$ cat config.mk
export PLATFORM = ihp-sg13g2
export DESIGN_NAME = seg_scan_driver
export DESIGN_NICKNAME = d
export VERILOG_FILES = /design/src/rtl/seg_scan_driver.sv
export SDC_FILE = /design/constraint.sdc
export NUM_CORES = 1
export LEC_CHECK = 0
export BUFFER_PORTS_ARGS = -buffer_cell sg13g2_buf_2
export CORE_ASPECT_RATIO = 0.7
export CORE_UTILIZATION = 25
export CTS_BUF_LIST = sg13g2_buf_4 sg13g2_buf_8
export CTS_CLUSTER_SIZE = 6
export DETAILED_ROUTE_END_ITERATION = 8
export PLACE_DENSITY_LB_ADDON = 0.05
export SLEW_MARGIN = 0
export SYNTH_ARGS = -nofsm -noshare
export SYNTH_HDL_FRONTEND = slang
export SYNTH_SLANG_ARGS = --single-unit
$ cat constraint.sdc
create_clock -name clk -period 2.1 [get_ports clk]
set_clock_uncertainty 0.05 [all_clocks]
set_input_delay 0.315 -clock clk [delete_from_list [all_inputs] [get_ports clk]]
set_output_delay 0.315 -clock clk [all_outputs]
set_load 0.03 [all_outputs]
$ cat src/rtl/seg_scan_driver.sv
// seg_scan_driver: time-multiplexes a NUM_DIGITS-wide hex value onto a shared
// nibble bus with active-low digit enables. New values arrive through a
// one-entry pending buffer and are swapped in only at frame boundaries, so a
// frame never mixes old and new digits. Guard gaps keep all digits dark
// before each one is lit, and leading zeros can optionally be blanked.
module seg_scan_driver #(
    parameter int NUM_DIGITS   = 4,
    parameter int DWELL_CYCLES = 50000,
    parameter int GUARD_CYCLES = 2
) (
    input  logic                      clk,
    input  logic                      rst,
    input  logic [4*NUM_DIGITS-1:0]   value_in,
    input  logic                      value_valid,
    output logic                      value_ready,
    input  logic                      blank_lz,
    output logic [3:0]                digit_data,
    output logic [NUM_DIGITS-1:0]     digit_en_n,
    output logic                      frame_done
);

    localparam int DW  = 4 * NUM_DIGITS;
    localparam int SW  = (NUM_DIGITS > 1) ? $clog2(NUM_DIGITS) : 1;
    localparam int TOT = GUARD_CYCLES + DWELL_CYCLES;
    localparam int CW  = (TOT > 1) ? $clog2(TOT) : 1;

    localparam logic [SW-1:0] SLOT_LAST = SW'(NUM_DIGITS - 1);
    localparam logic [CW-1:0] SC_LAST   = CW'(TOT - 1);
    localparam logic [SW-1:0] SLOT_ZERO = {SW{1'b0}};
    localparam logic [CW-1:0] SC_ZERO   = {CW{1'b0}};

    typedef enum logic [0:0] {
        ST_IDLE = 1'b0,
        ST_SCAN = 1'b1
    } state_t;

    // Blank mask for a freshly loaded value: digit k>0 is blanked when it and
    // every more significant nibble are zero. Digit 0 always stays lit.
    function automatic logic [NUM_DIGITS-1:0] lz_mask(
        input logic [DW-1:0] v,
        input logic          blz
    );
        logic [NUM_DIGITS-1:0] m;
        logic                  all_zero;
        m        = {NUM_DIGITS{1'b0}};
        all_zero = 1'b1;
        for (int k = NUM_DIGITS - 1; k >= 0; k--) begin
            all_zero = all_zero && (v[4*k +: 4] == 4'h0);
            m[k]     = blz && all_zero && (k != 0);
        end
        return m;
    endfunction

    state_t                  state_q, state_d;
    logic [SW-1:0]           slot_q, slot_d;
    logic [CW-1:0]           sc_q, sc_d;
    logic [DW-1:0]           disp_q, disp_d;
    logic [NUM_DIGITS-1:0]   blank_q, blank_d;
    logic                    pend_full_q, pend_full_d;
    logic [DW-1:0]           pend_val_q, pend_val_d;
    logic [3:0]              digit_data_q, digit_data_d;
    logic [NUM_DIGITS-1:0]   digit_en_n_q, digit_en_n_d;
    logic                    frame_done_q, frame_done_d;

    logic                    load_s;
    logic                    in_guard_s;
    logic [3:0]              nib_s;
    logic [NUM_DIGITS-1:0]   en_i_s;

    // With no guard time there is never a dark lead-in inside a slot.
    if (GUARD_CYCLES > 0) begin : g_guard
        assign in_guard_s = (sc_q < CW'(GUARD_CYCLES));
    end else begin : g_noguard
        assign in_guard_s = 1'b0;
    end

    // Select the display nibble and the undelayed enable pattern for the current slot.
    always_comb begin
        nib_s  = 4'h0;
        en_i_s = {NUM_DIGITS{1'b1}};
        for (int k = 0; k < NUM_DIGITS; k++) begin
            if (slot_q == SW'(k)) begin
                nib_s     = disp_q[4*k +: 4];
                en_i_s[k] = ~((state_q == ST_SCAN) && !in_guard_s && !blank_q[k]);
            end else begin
                en_i_s[k] = 1'b1;
            end
        end
    end

    // Scan sequencing, frame-boundary load and pending-buffer handshake.
    always_comb begin
        state_d     = state_q;
        slot_d      = slot_q;
        sc_d        = sc_q;
        disp_d      = disp_q;
        blank_d     = blank_q;
        pend_full_d = pend_full_q;
        pend_val_d  = pend_val_q;
        load_s      = 1'b0;

        case (state_q)
            ST_IDLE: begin
                if (pend_full_q) begin
                    load_s  = 1'b1;
                    state_d = ST_SCAN;
                    slot_d  = SLOT_ZERO;
                    sc_d    = SC_ZERO;
                end else begin
                    state_d = ST_IDLE;
                end
            end
            ST_SCAN: begin
                if (sc_q == SC_LAST) begin
                    sc_d = SC_ZERO;
                    if (slot_q == SLOT_LAST) begin
                        slot_d = SLOT_ZERO;
                        load_s = pend_full_q;
                    end else begin
                        slot_d = slot_q + SW'(1);
                    end
                end else begin
                    sc_d = sc_q + CW'(1);
                end
            end
            default: begin
                state_d = ST_IDLE;
                slot_d  = SLOT_ZERO;
                sc_d    = SC_ZERO;
            end
        endcase

        // A load only happens while the buffer is full (ready low), so it can
        // never coincide with an accept.
        if (load_s) begin
            disp_d      = pend_val_q;
            blank_d     = lz_mask(pend_val_q, blank_lz);
            pend_full_d = 1'b0;
        end else if (value_valid && !pend_full_q) begin
            pend_full_d = 1'b1;
            pend_val_d  = value_in;
        end else begin
            pend_full_d = pend_full_q;
        end
    end

    // Output register inputs: nibble latched at slot start, enables delayed one
    // clock to line up with the decoder's registered output, frame_done marking
    // the last cycle of the final slot.
    always_comb begin
        digit_data_d = digit_data_q;
        if ((state_q == ST_SCAN) && (sc_q == SC_ZERO)) begin
            digit_data_d = nib_s;
        end else begin
            digit_data_d = digit_data_q;
        end
        digit_en_n_d = en_i_s;
        frame_done_d = (state_d == ST_SCAN) && (slot_d == SLOT_LAST) && (sc_d == SC_LAST);
    end

    // State and output registers with synchronous reset.
    always_ff @(posedge clk) begin
        if (rst) begin
            state_q      <= ST_IDLE;
            slot_q       <= SLOT_ZERO;
            sc_q         <= SC_ZERO;
            disp_q       <= {DW{1'b0}};
            blank_q      <= {NUM_DIGITS{1'b0}};
            pend_full_q  <= 1'b0;
            pend_val_q   <= {DW{1'b0}};
            digit_data_q <= 4'h0;
            digit_en_n_q <= {NUM_DIGITS{1'b1}};
            frame_done_q <= 1'b0;
        end else begin
            state_q      <= state_d;
            slot_q       <= slot_d;
            sc_q         <= sc_d;
            disp_q       <= disp_d;
            blank_q      <= blank_d;
            pend_full_q  <= pend_full_d;
            pend_val_q   <= pend_val_d;
            digit_data_q <= digit_data_d;
            digit_en_n_q <= digit_en_n_d;
            frame_done_q <= frame_done_d;
        end
    end

    assign value_ready = ~pend_full_q;
    assign digit_data  = digit_data_q;
    assign digit_en_n  = digit_en_n_q;
    assign frame_done  = frame_done_q;

endmodule

==> reports/metrics.yaml, run 1 <==
place:
  gp_congestion: 0.464
  portBuffers: 29
  dp_hpwl_um: 9770
critical_path:
  crit_arrival_ps: 1800
  regToRegSetupSlack_ps: 340
  crit_path_end_kind: "flop"
  path_class: "flop to flop"
  r2r_start: "sc_q[1]$_SDFF_PP0_"
  cp-start-kind: "flop"
  required_ps: 2140
  path_max_fanout: 8
  critPathLaunch: "sc_q[1]$_SDFF_PP0_"
route:
  dr.pass1.iters: 4
  num_vias: 2685
  drt-initial-drc-count: 121
  route.detailed.drc: 0
  ant_nets: 0
  wl_um: 12400
  wl_per_cell_um: 26.3
  via_per_inst: 5.69
global_route:
  grtUsageTotal_pct: 5.08
  grt_pass1_vias: 3063
  grt_pass1_wl_um: 20000
  antenna_found_initial: 0
  grt_overflow: 0
  grt_max_degree: 17
timing:
  totalNegativeSetupSlack_ps: 0
  finalCritPeriodShare_pct: 83.8
  hold_viol: 0
  drv_fanout: 1
  clock.fmax_mhz: 569
  whs_ps: 201
  final_max_slew_viol_count: 0
  fin_crit_ps: 1760
  maxSlewHeadroom_pct: 83.2
  worst_pin_slew_ps: 421
  rsz0062_at_grt: "false"
  setup_viol: 0
clock_network:
  path_clk_slew_ps: 30
  clkSinkCount: 64
  cts.path.max_buffers: 2
  cts_setup_buffers: 0
  clock_latency_ps: 230
  cts_buffers: 17
  postCtsHoldBufs: 0
  cts_tree: "built"
  cts_max_level: 4
  cts_root_buf: "buf_8"
  cts_resized: 0
power:
  peakVddDrop_mv: 3.54
  p_leak_nw: 1000
  powerDensity_nw_per_um2: 396
synth:
  avgSynthCellArea_um2: 16.5
  yosys.cell_count.top_type: "nand2_1"
  synth_top_area_share_pct: 53.4
  ys_seq_elements: 64
  ys_dominant_reg_cell: "dfrbpq_1"
  synth_warnings: 1
  synthCells: 356
  yosysSeqAreaShare_pct: 53.4
  synth_cell_types: 33
  synthTopCellsByArea: "dfrbpq_1 (53%), nand2_1 (9.8%), a21oi_1 (7.7%)"
  synth_top_cell_by_area: "dfrbpq_1"
  synth_area_um2: 5880
  synth.top_cells.by_count: "nand2_1 (79), dfrbpq_1 (64), a21oi_1 (50), nor2_1 (20), nand3_1 (18)"
floorplanning:
  n_tap_cell: 0
  fp.dieArea_um2: 35600
  die_h_um: 163
  rows: 33
  io_pins: 30
  die_w_um: 218
  core-area_um2: 22800
  start_util_pct: 25.8
outcome:
  violations: "max-fanout violations"
  status: "finished, violations left"
cells_and_area:
  ff_latch_area_um2: 3140
  fillCellCount: 1577
  multiInputGateArea_um2: 2470
  syn_to_final_growth_pct: 19.2
  drive_gt1_share_pct: 10.6
  antenna_cells: 0
  final_nets: 494
flow_run:
  maxCapViolCount: 0
min_path:
  hp-class: "input pin to flop"
  hold_start: "rst"
## cell usage in the layout (no fill, tap or decap), drive strengths merged, types with 8 or more instances in the layout
cell type,instances
nor4,8
nand2,79
nand3,18
nor2,20
o21ai,12
nand4,9
tiehi,64
nor3,8
buf,74
a21oi,51
dfrbpq,64
inv,13
## per-layer routing
metal / wire length (um) / track usage, % / vias to the layer above
Metal1: - / - / 1463
Metal3: 7080 / 10.1 / 11
Metal5: 0 / 0 / -
Metal2: 5280 / 10.1 / 1211
Metal4: 63 / 0 / 0
## worst max-delay path, stage by stage, from the launching register on
cell,delay (ps)
dfrbpq_1,250
nand4_1,400
nor3_2,340
nand4_1,220
nand3_1,90
nand3_1,130
nor4_2,150
## state kept, by name, indices dropped and copies added (netlist names), 2 cells and up
register and flops:
slot_q 2, digit_en_n 4, disp_q 16, sc_q 16, blank_q 3, digit_data 4
pend_val_q 16
## per-stage QoR
step           utilization [%]  cell area, um^2  total power [mW]  setup WS (ps)  std cells
2_1_floorplan                -             6330              1.80            745        419
3_3_place_gp              28.9             6600              1.86            358        455
3_5_place_dp              28.9             6600              1.86            375        455
4_1_cts                   30.7             7000              2.81            359        472
5_1_grt                   30.7             7000              2.89            131        472
6_report                  30.7             7000              2.77            341        472
## path summary, 6_finish.rpt
kind | depth (start not counted) | to
setup / recovery | 6 | frame_done$_SDFF_PP0_
hold / removal | 2 | slot_q[1]$_SDFF_PP0_
setup reg to reg | 6 | frame_done$_SDFF_PP0_
hold reg to reg | 2 | disp_q[3]$_SDFFE_PP0P_
## cells by family after synthesis
group                  count (synthesis)  share of synthesized area, %
AO/OA/AOI/OAI                         76                          12.6
multiplexers                           7                          3.52
AND/OR/NAND/NOR                      172                          25.4
buffers and inverters                 34                          4.54
XOR/XNOR                               2                         0.494
other                                  1                         0.124
flip-flops                            64                          53.4
## layout make-up
cell class,instances,area share (%)
Sequential cell,64,44.8
Multi-Input combinational cell,257,35.2
Timing Repair Buffer,57,6.66
Tie cell,64,6.63
Clock buffer,17,5.73
Inverter,13,1.01
## power breakdown
part / internal [mW] / total (mW) / switching [mW]
Sequential: 1.68 / 1.70 / 0.0184
Combinational: 0.0439 / 0.144 / 0.101
Clock: 0.587 / 0.929 / 0.341
Note: power is estimated with default switching activity, not from simulation.
==> run 2: changes to the inputs <==
- clock period: 2.1 -> 1.4 ns (I/O delays scaled with it)
==> reports/metrics.yaml, run 2 (synthesis gave the netlist of run 1 again) <==
global_route:
  grt_pass1_wl_um: 20800  # +4.1%
  grtUsageTotal_pct: 5.32  # +0.24 points
  grt_max_degree: 17  # unchanged
  antenna_found_initial: 0  # unchanged
  grt_pass1_vias: 3190  # +4.1%
  grt_overflow: 0  # unchanged
clock_network:
  cts_max_level: 4  # unchanged
  clkSinkCount: 64  # unchanged
  clock_latency_ps: 220  # about the same
  cts_root_buf: "buf_8"
  cts_buffers: 17  # unchanged
  cts.path.max_buffers: 2  # unchanged
  postCtsHoldBufs: 0  # unchanged
  cts_tree: "built"
  path_clk_slew_ps: 30  # about the same
route:
  drt-metal2-wl_um: 5740  # +8.7%
  dr.pass1.iters: 4  # unchanged
  wl_metal4_um: 113  # +79%
  wl_um: 13300  # +6.9%
  num_vias: 2906  # +8.2%
  wl_metal3_um: 7420  # +4.9%
  ant_nets: 0  # unchanged
  via_per_inst: 5.43  # -4.5%
  top_layer: "Metal4"
  wl_per_cell_um: 24.8  # -5.7%
  route.detailed.drc: 0  # unchanged
  drt-initial-drc-count: 104  # -14%
timing:
  hold_viol: 0  # unchanged
  drv_fanout: 1  # unchanged
  finalCritPeriodShare_pct: 97.4  # +14 points
  fin_crit_ps: 1360  # -395 ps
  maxSlewHeadroom_pct: 84.0  # +0.82 points
  clock.fmax_mhz: 733  # +29%
  totalNegativeSetupSlack_ps: 0  # unchanged
  final_max_slew_viol_count: 0  # unchanged
  worst_pin_slew_ps: 401  # -20.5 ps
  rsz0062_at_grt: "true"
  setup_viol: 0  # unchanged
  whs_ps: 103  # -97.6 ps
cells_and_area:
  fin_cells: 535  # +13%
  layout_commonest_cell: "buf_1"
  largestRegisters: "disp_q x16, pend_val_q x16, sc_q x16"
  drive_gt1_share_pct: 19.1  # +8.5 points
  antenna_cells: 0  # unchanged
  final_nets: 557  # +13%
  syn_to_final_growth_pct: 31.6
  layout_common_cells: "buf_1 (71), nand2_1 (65), tiehi (64)"
  utilization_pct: 33.9  # +3.2 points
critical_path:
  reg2reg_depth: 9  # +3
  required_ps: 1450  # -690 ps
  crit_arrival_ps: 1410  # -390 ps
  path_class: "flop to flop"
  cp-start-kind: "flop"
  regToRegSetupSlack_ps: 40  # -300 ps
  crit_path_end_kind: "flop"
  path_max_fanout: 8  # unchanged
power:
  total_power_mw: 4.23  # +52%
  peakVddDrop_mv: 9.75  # +180%
  powerDensity_nw_per_um2: 547  # +38%
  p_leak_nw: 972  # -3.1%
min_path:
  holdPathStages: 3  # +1
  hp-class: "input pin to flop"
place:
  dp_cells: 507  # +11%
  gp_congestion: 0.462  # -0.58%
  portBuffers: 29  # unchanged
  dp_hpwl_um: 10500  # +7.9%
floorplanning:
  die_w_um: 218  # unchanged
  start_util_pct: 25.8  # unchanged
  fp.dieArea_um2: 35600  # unchanged
  core-area_um2: 22800  # unchanged
  n_tap_cell: 0  # unchanged
  die_h_um: 163  # unchanged
  io_pins: 30  # unchanged
  rows: 33  # unchanged
outcome:
  violations: "max-fanout violations"
  status: "finished, violations left"
flow_run:
  maxCapViolCount: 0  # unchanged
-- run 2: changes by cell type in the layout (fill, tap and decap cells not counted), moves of 9 or more --
cell      delta
buf_1       +43
nand2_1     -14
nand2_2     +14
buf_2       +11
dfrbpq_1     -9
dfrbpq_2     +9
-- run 2: where the power goes --
part,switching [mW],internal (mW)
clock,0.508,0.880
sequential,0.0270,2.52
combinational,0.173,0.115
total,0.707,3.52
-- run 2: timing repair --
item / in CTS / in global routing
endpoints found under the setup margin: 21 / 29
setup buffers: 5 / 7
pin swaps: 5 / 28
gates resized for setup: 5 / 34
-- run 2: critical path, cell delays in order (launching register included) --
cell	delay (ps)
dfrbpq_2	200
nand4_1	100
nor3_1	120
buf_2	120
nand4_1	180
buf_1	110
a21o_2	160
buf_8	100
nand2_1	40
a21oi_1	50
-- run 2: layout make-up --
| class | count | area (um^2) |
|---|---|---|
| tie | 64 | 464 |
| fill | 1519 | 15100 |
| inverter | 13 | 70.8 |
| clock buffer | 17 | 401 |
| timing repair buffer | 120 | 1080 |
| sequential | 64 | 3150 |
| multi-input combinational | 257 | 2560 |
-- run 2: per-stage QoR --
step / worst slack, ps / instance area [um^2]
finish: 36.6 / 7730
floorplan: 44.7 / 6330
global placement: -82.5 / 7060
CTS: 4.68 / 7550
detailed placement: -94.4 / 7060
global route: -54.2 / 7730
-- run 2: worst paths after layout --
path / from / end
max: sc_q[6]$_SDFF_PP0_ / disp_q[8]$_SDFFE_PP0P_
min: value_in[2] / pend_val_q[2]$_SDFFE_PP0P_
max reg2reg: sc_q[6]$_SDFF_PP0_ / disp_q[8]$_SDFFE_PP0P_
min reg2reg: pend_val_q[1]$_SDFFE_PP0P_ / pend_val_q[1]$_SDFFE_PP0P_
-- run 2: routing by layer --
layer,up-vias,GRT usage [%]
Metal1,1597,-
Metal2,1273,10.5
Metal3,36,10.7
Metal4,0,0
Metal5,-,0
==> run 3: changes to the inputs <==
- CORE_UTILIZATION: 25 -> 35
==> reports/metrics.yaml, run 3 (synthesis gave the netlist of run 1 again) <==
min_path:
  hp-class: "input pin to flop"
  hold_start: "value_in[8]"
floorplanning:
  io_pins: 30  # unchanged
  die_w_um: 190  # -13%
  start_util_pct: 35.9  # +10 points
  fp.dieArea_um2: 27200  # -24%
  rows: 28  # -15%
  n_tap_cell: 0  # unchanged
  core-area_um2: 16400  # -28%
  die_h_um: 143  # -12%
critical_path:
  crit_path_end_kind: "flop"
  max_stage_delay_ps: 200  # about the same
  cpMostUsedCell: "buf_1"
  cp-start-kind: "flop"
  crit_arrival_ps: 1450  # +40 ps
  path_max_fanout: 7  # -1
  r2r_start: "sc_q[4]$_SDFF_PP0_"
  critPathLaunch: "sc_q[4]$_SDFF_PP0_"
  crit_slowest_cell: "dfrbpq_2"
  path_class: "flop to flop"
  required_ps: 1450  # about the same
  crit_chain: "buf_1, nand4_1, nor3_2, buf_1, nand4_1, buf_1, a21o_1, buf_4, nand2_1, a21oi_1"
timing:
  totalNegativeSetupSlack_ps: 0  # unchanged
  hold_viol: 0  # unchanged
  finalCritPeriodShare_pct: 99.6  # +2.2 points
  worst_pin_slew_ps: 301  # -99.2 ps
  drv_fanout: 1  # unchanged
  clock.fmax_mhz: 717  # -2.2%
  setup_viol: 0  # unchanged
  whs_ps: 101  # -2.31 ps
  final_max_slew_viol_count: 0  # unchanged
  maxSlewHeadroom_pct: 88.0  # +4.0 points
  rsz0062_at_grt: "true"
  fin_crit_ps: 1390  # +31.1 ps
place:
  dp_cells: 495  # -2.4%
  dp_hpwl_um: 9530  # -9.5%
  gp_congestion: 0.471  # +2.1%
  portBuffers: 29  # unchanged
  dpl-instance-area_um2: 6950  # -1.5%
flow_run:
  maxCapViolCount: 0  # unchanged
route:
  route.detailed.drc: 0  # unchanged
  ant_nets: 0  # unchanged
  wl_per_cell_um: 23.2  # -6.4%
  num_vias: 2876  # -1.0%
  wl_um: 12400  # -6.5%
  drt-metal2-wl_um: 5610  # -2.4%
  wl_metal4_um: 51  # -55%
  wl_metal3_um: 6750  # -9.0%
  via_per_inst: 5.39  # -0.85%
  dr.pass1.iters: 6  # +2
  drt-initial-drc-count: 135  # +30%
global_route:
  grt_pass1_wl_um: 19300  # -7.4%
  grt_overflow: 0  # unchanged
  grt_max_degree: 17  # unchanged
  antenna_found_initial: 0  # unchanged
  grtUsageTotal_pct: 6.42  # +1.1 points
  grt_pass1_vias: 3111  # -2.5%
cells_and_area:
  fillCellCount: 1007  # -34%
  utilization_pct: 48.0  # +14 points
  final_nets: 556  # -0.18%
  final_area_um2: 7850  # +1.5%
  fin_cells: 534  # -0.19%
  largestRegisters: "disp_q x16, pend_val_q x16, sc_q x16"
  syn_to_final_growth_pct: 33.6
  drive_gt1_share_pct: 21.0  # +1.9 points
  layout_common_cells: "buf_1 (65), nand2_1 (64), tiehi (64)"
  antenna_cells: 0  # unchanged
  layout_commonest_cell: "buf_1"
power:
  internal_power_mw: 3.53  # +0.21%
  p_leak_nw: 564  # -42%
  pwr-share-clk_pct: 32.7  # -0.2 points
  combPwrFrac_pct: 6.9  # about the same
  power_frac_seq_pct: 60.4  # about the same
  peakVddDrop_mv: 9.16  # -6.1%
  powerDensity_nw_per_um2: 538  # -1.6%
  p_sw_share_pct: 16.5  # -0.23 points
  p_sw_mw: 0.697  # -1.5%
clock_network:
  clkSinkCount: 64  # unchanged
  cts.path.max_buffers: 2  # unchanged
  clock_latency_ps: 230  # about the same
  cts_root_buf: "buf_8"
  cts_tree: "built"
  cts_max_level: 4  # unchanged
  cts_buffers: 17  # unchanged
  path_clk_slew_ps: 30  # about the same
outcome:
  violations: "max-fanout violations"
  status: "finished, violations left"
[run 3: cell types whose count changed in the layout (fill, tap and decap cells not counted), sizes merged]
cell	delta
buf	-1
[run 3: layout make-up]
| type | instances | area [um^2] | area share [%] |
|---|---|---|---|
| Tie cell | 64 | 464 | 5.92 |
| Multi-Input combinational cell | 257 | 2590 | 33.0 |
| Sequential cell | 64 | 3150 | 40.1 |
| Timing Repair Buffer | 119 | 1170 | 14.9 |
| Clock buffer | 17 | 401 | 5.11 |
| Inverter | 13 | 72.6 | 0.924 |
[run 3: through the flow]
| step | total power, mW | setup WS [ps] |
|---|---|---|
| floorplan | 2.71 | 44.7 |
| global route | 4.38 | -168 |
| global placement | 2.82 | -68.7 |
| finish | 4.23 | 5.46 |
| detailed placement | 2.82 | -92.4 |
| CTS | 4.22 | 0.285 |
[run 3: path summary, 6_finish.rpt]
kind / endpoint / slack, ps / cells past startpoint
min: pend_val_q[8]$_SDFFE_PP0P_ / 100 / 3
min reg2reg: disp_q[1]$_SDFFE_PP0P_ / 240 / 2
max: disp_q[8]$_SDFFE_PP0P_ / 5 / 10
max reg2reg: disp_q[8]$_SDFFE_PP0P_ / 5 / 10
[run 3: power groups by stage]
stage | Sequential [mW] | Combinational [mW] | Clock, mW
2_1_floorplan | 2.56 | 0.147 | 0
3_3_place_gp | 2.57 | 0.245 | 0
3_5_place_dp | 2.57 | 0.247 | 0
4_1_cts | 2.55 | 0.253 | 1.42
5_1_grt | 2.56 | 0.326 | 1.50
6_report | 2.55 | 0.292 | 1.38
[run 3: routing by layer]
| layer | track usage [%] | part of all wire (%) | up-vias |
|---|---|---|---|
| Metal5 | 0 | 0 | - |
| Metal4 | 0 | 0.41 | 0 |
| Metal1 | - | - | 1589 |
| Metal2 | 12.7 | 45 | 1272 |
| Metal3 | 12.8 | 54 | 15 |
[run 3: timing repair]
action,4_1_cts,5_1_grt
setup endpoints to repair,24,35
pin swaps,8,38
setup buffers,5,20
gates resized for setup,11,50
hold buffers,0,0
[run 3: critical path: cells and delay by family (launching register included)]
kind / cells / cell delay [ps]
AOI/OAI and AO/OA: 2 / 210
buffers and inverters: 4 / 380
DFF: 1 / 200
and+or+nand+nor: 4 / 440
